[src/rtl/instr_prefetch_reg.sv]
// Instruction register with a small prefetch FIFO in front of the control unit.
// Words arrive under a valid/ready handshake, the oldest buffered word is presented
// as the current instruction (plus complement and opcode field), ld advances, flush
// discards everything.
// Optional build macro IR_PARITY_EN adds a per-entry even-parity bit, a perr_inject
// input to corrupt it on push, and a parity_err output for the head word.
module instr_prefetch_reg #(
    parameter int unsigned WIDTH    = 16,
    parameter int unsigned DEPTH    = 4,
    parameter int unsigned OPC_BITS = 4
) (
    input  logic                       clk,
    input  logic                       rst,
    input  logic [WIDTH-1:0]           d,
    input  logic                       in_valid,
    output logic                       in_ready,
    input  logic                       ld,
    input  logic                       flush,
    output logic [WIDTH-1:0]           q,
    output logic [WIDTH-1:0]           qinv,
    output logic                       q_valid,
    output logic [OPC_BITS-1:0]        opcode,
`ifdef IR_PARITY_EN
    input  logic                       perr_inject,
    output logic                       parity_err,
`endif
    output logic [$clog2(DEPTH+1)-1:0] count
);

    localparam int unsigned PW = $clog2(DEPTH);
    localparam int unsigned CW = $clog2(DEPTH + 1);
    localparam logic [CW-1:0] FullCnt = CW'(DEPTH);

    logic [WIDTH-1:0] mem_q [DEPTH];
    logic [WIDTH-1:0] mem_d [DEPTH];
    logic [PW-1:0]    wr_ptr_q, wr_ptr_d;
    logic [PW-1:0]    rd_ptr_q, rd_ptr_d;
    logic [CW-1:0]    count_q, count_d;
    logic             push, pop;

`ifdef IR_PARITY_EN
    logic par_q [DEPTH];
    logic par_d [DEPTH];
`endif

    // Handshake flags depend only on registered count, never on in_valid/ld paths
    assign q_valid  = (count_q != '0);
    assign in_ready = (count_q != FullCnt);
    assign push     = in_valid & in_ready;
    assign pop      = ld & q_valid;

    // Next-state for pointers, count and storage; flush overrides any push/pop
    always_comb begin
        wr_ptr_d = wr_ptr_q;
        rd_ptr_d = rd_ptr_q;
        count_d  = count_q;
        mem_d    = mem_q;
`ifdef IR_PARITY_EN
        par_d    = par_q;
`endif
        if (flush) begin
            wr_ptr_d = '0;
            rd_ptr_d = '0;
            count_d  = '0;
        end else begin
            if (push) begin
                mem_d[wr_ptr_q] = d;
`ifdef IR_PARITY_EN
                par_d[wr_ptr_q] = (^d) ^ perr_inject;
`endif
                wr_ptr_d = wr_ptr_q + PW'(1);
            end
            if (pop) begin
                rd_ptr_d = rd_ptr_q + PW'(1);
            end
            unique case ({push, pop})
                2'b10:   count_d = count_q + CW'(1);
                2'b01:   count_d = count_q - CW'(1);
                default: count_d = count_q;
            endcase
        end
    end

    // Control state register with synchronous reset
    always_ff @(posedge clk) begin
        if (rst) begin
            wr_ptr_q <= '0;
            rd_ptr_q <= '0;
            count_q  <= '0;
        end else begin
            wr_ptr_q <= wr_ptr_d;
            rd_ptr_q <= rd_ptr_d;
            count_q  <= count_d;
        end
    end

    // Storage array is not reset; validity is tracked by count alone
    always_ff @(posedge clk) begin
        mem_q <= mem_d;
`ifdef IR_PARITY_EN
        par_q <= par_d;
`endif
    end

    // Head word presentation; forced to zero when nothing is buffered
    always_comb begin
        q      = q_valid ? mem_q[rd_ptr_q] : '0;
        qinv   = ~q;
        opcode = q[WIDTH-1 -: OPC_BITS];
`ifdef IR_PARITY_EN
        parity_err = q_valid & ((^q) != par_q[rd_ptr_q]);
`endif
    end

    assign count = count_q;

endmodule

[config.mk]
export PLATFORM = ihp-sg13g2
export DESIGN_NAME = instr_prefetch_reg
export DESIGN_NICKNAME = d
export VERILOG_FILES = /design/src/rtl/instr_prefetch_reg.sv
export SDC_FILE = /design/constraint.sdc
export NUM_CORES = 1
export LEC_CHECK = 0
export BUFFER_PORTS_ARGS = -buffer_cell sg13g2_buf_2
export CORE_AREA = 25 25 160 163
export CTS_CLUSTER_SIZE = 6
export DETAILED_ROUTE_END_ITERATION = 6
export DIE_AREA = 0 0 185 188
export MAX_ROUTING_LAYER = Metal4
export SYNTH_ARGS = -nofsm -noshare
export SYNTH_HDL_FRONTEND = slang
export SYNTH_SLANG_ARGS = --single-unit
[constraint.sdc]
create_clock -name clk -period 1.12 [get_ports clk]
set_input_delay 0 -clock clk [delete_from_list [all_inputs] [get_ports clk]]
set_output_delay 0 -clock clk [all_outputs]
set_load 0.02 [all_outputs]
Word-level counts from Yosys, hierarchy flattened

Index checks and enable logic that the tools add are counted.

$add $sub $neg: 4
$mul: 0
Divide/modulo/power cells: 0
$lt $le $gt $ge: 3
Eq/ne operators: 3
Shift-type cells: 0
Multiplexer cells: 8
Bitwise operators: 6
Reductions and logical operators: 5

Operators by type and width:

| cell                                                       | number |
|---|---|
| bitwise mux 64 bit                                         | 1 |
| 2-to-1 mux 16 bit                                          | 4 |
| binary-select mux 16 bit (select 2 bit)                    | 1 |
| demux 16 bit (select 2 bit)                                | 1 |
| inverter 16 bit                                            | 1 |
| >= comparator 3 bit, second input constant                 | 2 |
| inverter 2 -> 3 bit                                        | 2 |
| case mux 3 bit (2 select lines)                            | 1 |
| adder 2 x 1 -> 2 bit, second input constant                | 2 |
| adder 3 x 1 -> 3 bit, second input constant                | 1 |
| less-than comparator 3 x 1 -> 1 bit, second input constant | 1 |
| != test 3 bit, second input constant                       | 1 |
| nonzero test 3 bit                                         | 1 |
| subtractor 3 x 1 -> 3 bit, second input constant           | 1 |
| bitwise AND 1 bit                                          | 2 |
| == test 2 x 1 -> 1 bit, second input constant              | 1 |
| == test 2 bit, second input constant                       | 1 |
| AND reduction 2 bit                                        | 1 |
| nonzero test 2 bit                                         | 1 |
| OR reduction 2 bit                                         | 1 |
| logical AND 1 bit                                          | 1 |
| inverter 1 bit                                             | 1 |

Register bits after elaboration: 71
Bits in latches: 0
Bits in writable memories: 0
ROM bits: 0
Bits of input ports: 21
Output and inout bits: 41
Logic and storage cells: 36
Memories: 0

Longest topological paths before layout

Gate-level depths: netlist (run 1).

Depth in word-level cells: 6
Depth in mapped cells: 7
Depth with buffers taken out: 4

Worst setup path after synthesis (run 1)

OpenSTA, ideal clock, no wires.

Path type: reg-to-reg
Start point: register count_q[0], in the netlist count[0]
End point: register mem_q[10] (netlist bit)
Setup time: 122 ps
Arrival time: 991 ps
Required time: 998 ps
Slack: 7 ps
Stages on the path, launching flop included: 8
Buffers on the path: 3
Clock period less this slack: 1113 ps
Path through: dfrbpq_1 > buf_8 > nor2_2 > nand2_2 > and4_1 > buf_4 > buf_8 > mux2_1

Longest elaborated chain between the ends: 3

Ends and longest elaborated chain:

| what                          | RTL line | source |
|---|---|---|
| start: declaration            | 38       | `logic [CW-1:0] count_q, count_d;` |
| start signal: assignment      | 93       | `count_q <= count_d;` |
| != test 3 bit                 | 48       | `assign in_ready = (count_q != FullCnt);` |
| named net in_ready            | 16       | `output logic in_ready,` |
| bitwise AND 1 bit             | 49       | `assign push = in_valid & in_ready;` |
| AND reduction 2 bit (no line) | n/a      |  |
| end signal: assignment        | 99       | `mem_q <= mem_d;` |
| end: declaration              | 34       | `logic [WIDTH-1:0] mem_q [DEPTH];` |

The timed path passes the listed nets, and every way through them passes these cells.
A chain may end at the register's enable or synchronous reset.

Worst setup path after layout (run 1)

Start point: register rd_ptr_q[0]
End point: output qinv[4]

Longest elaborated chain between the ends: 6

Ends and longest elaborated chain:

| what                                                  | RTL line | source |
|---|---|---|
| start: declaration                                    | 37       | `logic [PW-1:0] rd_ptr_q, rd_ptr_d;` |
| start signal: assignment                              | 92       | `rd_ptr_q <= rd_ptr_d;` |
| inverter 2 -> 3 bit (not written as such)             | 107      | `q = q_valid ? mem_q[rd_ptr_q] : '0;` |
| binary-select mux 16 bit (select 2 bit)               | 107      |  |
| 2-to-1 mux 16 bit (not written as such) (2 in series) | 107      |  |
| 2-to-1 mux 16 bit                                     | 107      |  |
| inverter 16 bit                                       | 108      | `qinv = ~q;` |
| end: declaration                                      | 20       | `output logic [WIDTH-1:0] qinv,` |

No other way between the ends. The select of a mux whose other input is x is not followed.

==> results.cfg, run 1 <==
[logic_synthesis]
synthDominantCellAreaShare_pct = 55.82
synth-seq-cells = 71
synth_most_common_cell = dfrbpq_1
synth_flop_cell = dfrbpq_1
synth_area_per_cell_um2 = 24.92
syn_inst = 250
synth.top_cells.by_count = dfrbpq_1, mux2_1, inv_1
synth.area.top_cells = dfrbpq_1, mux2_1, mux4_1
synth-seq-area-share_pct = 55.82
synth_cell_types = 31
yosysWarnings = 1
yosys.area.top_type = dfrbpq_1
synth_area_um2 = 6231

[floorplanning]
dieArea_um2 = 34780
coreArea_um2 = 18290
die_h_um = 188
dieWidth_um = 185
floorplan.initialDensity_pct = 34.07
pin_count = 62
taps = 0
rows = 36

[clock_tree]
tritoncts = built
clk_latency_ns = 0.33
clockBufferDepth = 2
h-tree-depth = 4
numCtsBuffers = 17
cts_root_buf = buf_4
clock_sinks = 71
cts.clk_slew.worst_paths_ns = 0.03

[timing]
slew_viol_final = 0
tightest_slew_ns = 0.1928
drv_fanout = 1
slew_headroom_pct = 92.31
max_freq_mhz = 863.3
period_needed_ns = 1.158
period_share_pct = 103.4
fin_skew_ns = 0.001480
final_hold_viol_count = 0
fin_ws_ns = -0.03833
whs_ns = 0.2453
rsz0062_at_grt = true
setup_violations = 13

[hold_path]
worstHoldPathType = in2reg
min_path_cells = 3
hold_start = d[5]
hold_end = mem_q[21]

[pwr]
ir_worst_vdd_uv = 9396
powerDensity_nw_per_um2 = 761.5
cellLeakagePower_nw = 680.7

[detailed_routing]
drc = 0
routed_wirelength_mm = 11.56
detail-route-antenna-nets = 0
post_drt_wl_per_cell_um = 26.71
drtIter0Drc = 88
vias = 2269
vias_per_cell = 5.240
dr.pass1.iters = 4

[placement]
portBuffers = 61
gp_congestion = 0.6516
dp_hpwl_mm = 8.686

[critical_path]
rr_endpoint = mem_q[6]
path_cells = buf_8 -> mux4_1 -> and2_2 -> inv_2 -> buf_8
critical-path-top-delay-family = multiplexers
start_kind = flop
critPathMaxFanout = 6
end_kind = output pin
slowest_stage = mux4_1
r2r_setup_slack_ns = 0.09
required_ns = 1.12
critPathMaxStageDelay_ns = 0.25
path_common_cell = buf_8
worstReg2RegStart = count[0]
cp.arrival_ns = 1.16
crit_type = reg2out
crit_buf_inv = 3
r2r_cells = 5

[layout]
fillers = 1044
nets = 447
final_util_pct = 46.14
num_antenna_cells = 0
final_layout_size_suffix_gt1_share_pct = 28.64
area_growth_pct = 35.44

[status]
outcome = finished with violations
violations = max-fanout violations, negative setup slack

[global_routing]
track_usage_pct = 6.469
overflow = 0
antenna_found_initial = 0
grt_pass1_vias = 2513
grt_max_degree = 17
grt_pass1_wl_mm = 17.71

[flow_run]
maxCapViolCount = 0
sequential cells by signal, indices dropped and copies added, names as in the netlist:
| name | flops |
|---|---|
| mem_q | 64 |
| wr_ptr_q | 2 |
| count | 3 |
| rd_ptr_q | 2 |
worst reg2reg max path, stage delays in order (launching register included):
cell,delay [ns]
dfrbpq_2,0.21
nor2_2,0.06
nand2_2,0.05
and4_1,0.19
buf_1,0.20
mux2_1,0.21
worst max path at each step:
| stage | start | endpoint | slack (ns) | cells after the start |
|---|---|---|---|---|
| CTS | rd_ptr_q[0] | qinv[4] | -0.04 | 5 |
| floorplan | count[0] | mem_q[10] | 0.007 | 7 |
| detailed placement | count[0] | mem_q[26] | 0.04 | 5 |
| global route | rd_ptr_q[0] | qinv[4] | -0.10 | 5 |
| finish | rd_ptr_q[0] | qinv[4] | -0.04 | 5 |
| global placement | count[0] | mem_q[5] | 0.07 | 5 |
area by class of cell:
cell class	count	area, µm²	area share (%)
Clock buffer	17	391.9	4.644
Tie cell	71	515.3	6.106
Inverter	20	132.5	1.570
Clock inverter	9	48.99	0.5805
Multi-Input combinational cell	138	2368	28.06
Sequential cell	71	3484	41.28
Timing Repair Buffer	107	1499	17.76
through the flow:
step                setup WS, ns  power [mW]  instance area [µm²]  setup TNS (ns)  std cells
floorplan               0.007307       4.384                 6739               0        320
global placement         0.06685       4.536                 7180               0        383
detailed placement       0.04374       4.553                 7180               0        383
CTS                     -0.03690       6.462                 8343         -0.4583        432
global route             -0.1043       6.664                 8439          -2.377        433
finish                  -0.03833       6.426                 8439         -0.1706        433
report_power, final:
part | switching, mW | internal [mW]
Clock | 0.696 | 1.10
Sequential | 0.117 | 3.87
Combinational | 0.228 | 0.412
layout by cell type, fill, tap and decap left out, types with 3 or more instances in the layout:
cell type | Yosys | routed
nand3_1 | 3 | 3
nor2_1 | 8 | 8
buf_8 | 7 | 43
and3_1 | 3 | 3
mux2_1 | 64 | 64
inv_1 | 19 | 16
mux4_1 | 16 | 16
and2_1 | 16 | 5
buf_2 | 4 | 47
and2_2 | 0 | 11
nor4_1 | 3 | 3
dfrbpq_2 | 0 | 3
a21oi_1 | 5 | 5
dfrbpq_1 | 71 | 68
buf_1 | 6 | 11
buf_4 | 3 | 3
tiehi | 1 | 71
inv_2 | 1 | 13
dlygate4sd3_1 | 0 | 20
layer usage:
metal	GRT usage (%)	wire length, µm	vias up
Metal5	-	0	-
Metal3	6.883	4724	23
Metal4	0	127	0
Metal2	12.42	6712	1006
Metal1	-	-	1240
repair_timing:
item,CTS,global route
setup buffers,3,1
hold buffers,20,0
pin swaps,7,2
hold endpoints to repair,71,0
resized for setup,53,12
setup endpoints to repair,37,53
logic make-up after synthesis:
family	count (synthesis)	share of synthesized area, %
AOI/OAI and AO/OA	10	1.689
xor gates and xnor gates	3	0.6989
buffers and inverters	40	6.407
DFF	71	55.82
muxes	80	28.42
other	1	0.1165
and+or+nand+nor	45	6.843
Note: power is estimated with default switching activity, not from simulation.
==> run 2, diff against run 1 <==
==> constraint.sdc (replaced) <==
create_clock -name clk -period 1.12 [get_ports clk]
set_input_delay 0 -clock clk [delete_from_list [all_inputs] [get_ports clk]]
set_output_delay 0 -clock clk [all_outputs]
set_load 0.01 [all_outputs]
==> run 2 against run 1 <==
The run still ends with max-fanout violations, negative setup slack unresolved; sequential cell count did not move; register-to-register slack barely moved; clock power barely moved; clock skew rose by 0.00065 ns; first-iteration DRC count rose by 23%; core utilization fell by 1.0 points; global-route usage fell by 0.062 points; sequential power barely moved; power fell by 0.80%; wire length fell by 0.74%; count of clock-buffer cells in the layout did not move.
==> results.cfg, run 2 (synthesis gave the netlist of run 1 again) <==
[clock_tree]
h-tree-depth = 4
clk_latency_ns = 0.33
numCtsBuffers = 17
cts.clk_slew.worst_paths_ns = 0.03
cts_root_buf = buf_4
clockBufferDepth = 2
tritoncts = built
clock_sinks = 71

[timing]
tightest_slew_ns = 0.1943
drv_fanout = 1
period_share_pct = 100.3
fin_ws_ns = -0.003675
setup_violations = 1
final_hold_viol_count = 0
fin_skew_ns = 0.002130
tns_ns = -0.003675
slew_viol_final = 0
slew_headroom_pct = 92.25
rsz0062_at_grt = true
max_freq_mhz = 889.9
period_needed_ns = 1.124

[placement]
dp_cells = 382
pre_cts_ws_ns = 0.01416
dp_hpwl_mm = 8.814
gp_congestion = 0.6506
portBuffers = 61

[detailed_routing]
vias = 2304
drtIter0Drc = 108
drc = 0
metal3WireLength_mm = 4.972
vias_per_cell = 5.309
routed_wirelength_mm = 11.48
routedLengthmetal2_mm = 6.379
dr.pass1.iters = 4
dr.max_layer_used = Metal4
detail-route-antenna-nets = 0
dr_wl_metal4_um = 127
post_drt_wl_per_cell_um = 26.45

[critical_path]
required_ns = 1.12
critPathMaxStageDelay_ns = 0.23
critPathMaxFanout = 7
slowest_stage = mux4_1
start_kind = flop
crit_type = reg2out
path_cells = buf_8 -> mux4_1 -> and2_1 -> inv_1 -> buf_2
end_kind = output pin
cp.arrival_ns = 1.12

[global_routing]
overflow = 0
grt_pass1_vias = 2614
antenna_found_initial = 0
grt_pass1_wl_mm = 17.85
grt_max_degree = 17
track_usage_pct = 6.407

[layout]
final_util_pct = 45.11
largest_reg_flops = 64
nets = 448
num_antenna_cells = 0
final_layout_size_suffix_gt1_share_pct = 26.27
layout_commonest_cell = tiehi
regMostFlops = mem_q
area_growth_pct = 32.41
layout_common_cells = tiehi, dfrbpq_1, mux2_1
finalNonFillerCells = 434

[floorplanning]
die_h_um = 188
coreArea_um2 = 18290
pin_count = 62
taps = 0
rows = 36
dieArea_um2 = 34780
dieWidth_um = 185
floorplan.initialDensity_pct = 34.07

[pwr]
power_mw = 6.375
powerDensity_nw_per_um2 = 772.8
ir_worst_vdd_uv = 8142
cellLeakagePower_nw = 685.1

[hold_path]
worstHoldPathType = in2reg

[flow_run]
maxCapViolCount = 0

[status]
outcome = finished with violations
violations = max-fanout violations, negative setup slack
[run 2: cell count changes in the layout (fill, tap and decap cells not counted), sizes merged]
cell / delta
buf: +1
[run 2: power by group]
| group | internal [mW] | switching, mW |
|---|---|---|
| registers | 3.87 | 0.115 |
| clock network | 1.10 | 0.698 |
| logic | 0.387 | 0.202 |
[run 2: final timing paths]
path / startpoint / end / slack, ns / cells past startpoint
max reg2reg: count[0] / mem_q[58] / 0.10 / 6
min: d[5] / mem_q[5] / 0.25 / 3
max: rd_ptr_q[0] / qinv[14] / -0.004 / 5
min reg2reg: mem_q[11] / mem_q[11] / 0.32 / 1
[run 2: layer usage]
| metal | global-route usage [%] | vias up |
|---|---|---|
| Metal5 | - | - |
| Metal4 | 0 | 0 |
| Metal3 | 7.416 | 34 |
| Metal2 | 11.54 | 1032 |
| Metal1 | - | 1238 |
[run 2: layout make-up]
| type | instances | area (µm²) |
|---|---|---|
| Clock buffer | 17 | 391.9 |
| Clock inverter | 9 | 48.99 |
| Fill cell | 1055 | 10040 |
| Inverter | 20 | 123.4 |
| Multi-Input combinational cell | 138 | 2359 |
| Sequential cell | 71 | 3485 |
| Tie cell | 71 | 515.3 |
| Timing Repair Buffer | 108 | 1326 |
[run 2: worst max-delay path: cells and delay by family, from the launching register on]
family | cells | cell delay, ns
muxes | 1 | 0.23
buffers and inverters | 3 | 0.23
DFF | 1 | 0.22
and+or+nand+nor | 1 | 0.10
[run 2: what timing repair did]
item / in CTS / in global routing
hold endpoints to repair: 70 / 0
setup buffers: 3 / 3
pin swaps: 6 / 4
gates resized for setup: 27 / 15
setup endpoints to repair: 38 / 49
hold buffers: 20 / 0
[run 2: per-stage QoR]
stage / area [µm²] / hold slack, ns
after floorplan: 6739 / 0.1291
after global placement: 7174 / 0.2167
after detailed placement: 7174 / 0.2190
after CTS: 8101 / 0.2336
after global routing: 8250 / 0.2288
final: 8250 / 0.2467
==> run 3, diff against run 2 <==
Settings changed: RECOVER_POWER from default to 50.
==> run 3 against run 2 <==
The run still ends with max-fanout violations, negative setup slack unresolved; sequential share of layout area up 0.13 points; largest power group unchanged; clock skew about the same; sequential power about the same; critical path type unchanged; largest cell class unchanged; fmax about the same; power about the same; highest routed layer unchanged; critical path depth unchanged.
==> results.cfg, run 3 (synthesis gave the netlist of run 1 again) <==
[layout]
nets = 448
area_growth_pct = 32.00
layout_commonest_cell = tiehi
num_antenna_cells = 0
final_util_pct = 44.97
regMostFlops = mem_q
design_area_um2 = 8225
finalNonFillerCells = 434
largest_reg_flops = 64
final_layout_size_suffix_gt1_share_pct = 23.96
layout_common_cells = tiehi, dfrbpq_1, mux2_1

[placement]
dp_cells = 382
pre_cts_ws_ns = 0.01416
dp_hpwl_mm = 8.814
portBuffers = 61
postPlaceCellArea_um2 = 7174
gp_congestion = 0.6506

[critical_path]
r2r_cells = 5
cp.arrival_ns = 1.12
start_kind = flop
worstReg2RegStart = count[0]
required_ns = 1.12
r2r_setup_slack_ns = 0.03
end_kind = output pin
critPathMaxFanout = 7
endpoint = qinv[14]
rr_endpoint = mem_q[22]
crit_type = reg2out
critPathLaunch = rd_ptr_q[0]

[detailed_routing]
post_drt_wl_per_cell_um = 26.44
drtIter0Drc = 92
detail-route-antenna-nets = 0
drc = 0
vias_per_cell = 5.311
vias = 2305
routed_wirelength_mm = 11.47
metal3WireLength_mm = 4.984
routedLengthmetal2_mm = 6.353
dr.pass1.iters = 4
dr_wl_metal4_um = 136

[timing]
slew_viol_final = 0
max_freq_mhz = 890.1
tns_ns = -0.003505
whs_ns = 0.2457
rsz0062_at_grt = true
drv_fanout = 1
setup_violations = 1
slew_headroom_pct = 88.44
fin_skew_ns = 0.002264
period_share_pct = 100.3
tightest_slew_ns = 0.2898
fin_ws_ns = -0.003505
final_hold_viol_count = 0
period_needed_ns = 1.124

[global_routing]
antenna_found_initial = 0
grt_pass1_wl_mm = 17.85
track_usage_pct = 6.407
overflow = 0
grt_max_degree = 17
grt_pass1_vias = 2614

[floorplanning]
floorplan.initialDensity_pct = 34.07
rows = 36
taps = 0
coreArea_um2 = 18290
dieWidth_um = 185
die_h_um = 188
pin_count = 62
dieArea_um2 = 34780

[clock_tree]
clockBufferDepth = 2
tritoncts = built
cts_root_buf = buf_4
clock_sinks = 71
numCtsBuffers = 17
clk_latency_ns = 0.33
h-tree-depth = 4
cts.clk_slew.worst_paths_ns = 0.03

[pwr]
cellLeakagePower_nw = 686.3
p_switching_mw = 1.016
seqPwrFrac_pct = 62.6
powerDensity_nw_per_um2 = 775.2
cell_internal_pwr_mw = 5.358
ir_worst_vdd_uv = 8143
p_sw_share_pct = 15.94
power_mw = 6.375
clockPowerShare_pct = 28.2
power_frac_comb_pct = 9.2

[hold_path]
worstHoldPathType = in2reg

[status]
outcome = finished with violations
violations = max-fanout violations, negative setup slack

[flow_run]
maxCapViolCount = 0
-- run 3: worst max-delay path: stages (launching register included) --
cell	delay, ns
dfrbpq_2	0.22
buf_8	0.12
mux4_1	0.23
and2_1	0.10
inv_1	0.03
buf_2	0.08
-- run 3: how the worst min path moves through the flow --
stage | cells after the start | endpoint | start | slack (ns)
2_1_floorplan | 1 | mem_q[24] | d[8] | 0.13
3_3_place_gp | 2 | mem_q[22] | d[6] | 0.22
3_5_place_dp | 2 | mem_q[61] | d[13] | 0.22
4_1_cts | 3 | mem_q[1] | d[1] | 0.23
5_1_grt | 3 | mem_q[5] | d[5] | 0.23
6_report | 3 | mem_q[1] | d[1] | 0.25
-- run 3: repair_timing --
| item | in CTS | in global routing |
|---|---|---|
| gates resized for setup | 27 | 15 |
| hold buffers | 20 | 0 |
| setup endpoints to repair | 38 | 49 |
| cloned | 0 | 0 |
| endpoints found under the hold margin | 70 | 0 |
| setup buffers | 3 | 3 |
| pin swaps | 6 | 4 |
-- run 3: power by group through the flow --
stage | Clock (mW) | Combinational (mW) | Sequential (mW)
6_report | 1.80 | 0.586 | 3.99
2_1_floorplan | 0 | 0.385 | 3.98
4_1_cts | 1.83 | 0.571 | 4.00
3_3_place_gp | 0 | 0.496 | 4.02
3_5_place_dp | 0 | 0.505 | 4.03
5_1_grt | 1.94 | 0.647 | 4.02
-- run 3: final cells by class --
type	instances	area [µm²]
inverters	20	123.4
fillers	1057	10060
repair buffers	108	1314
tie cells	71	515.3
multi-input cells	138	2346
clock inverters	9	48.99
clock buffers	17	391.9
flip-flops and latches	71	3485
-- run 3: routing by layer --
layer	global-route usage, %	share of wire [%]	vias up
Metal1	-	-	1239
Metal2	11.54	55	1033
Metal3	7.416	43	33
Metal4	0	1.2	0
Metal5	-	0	-
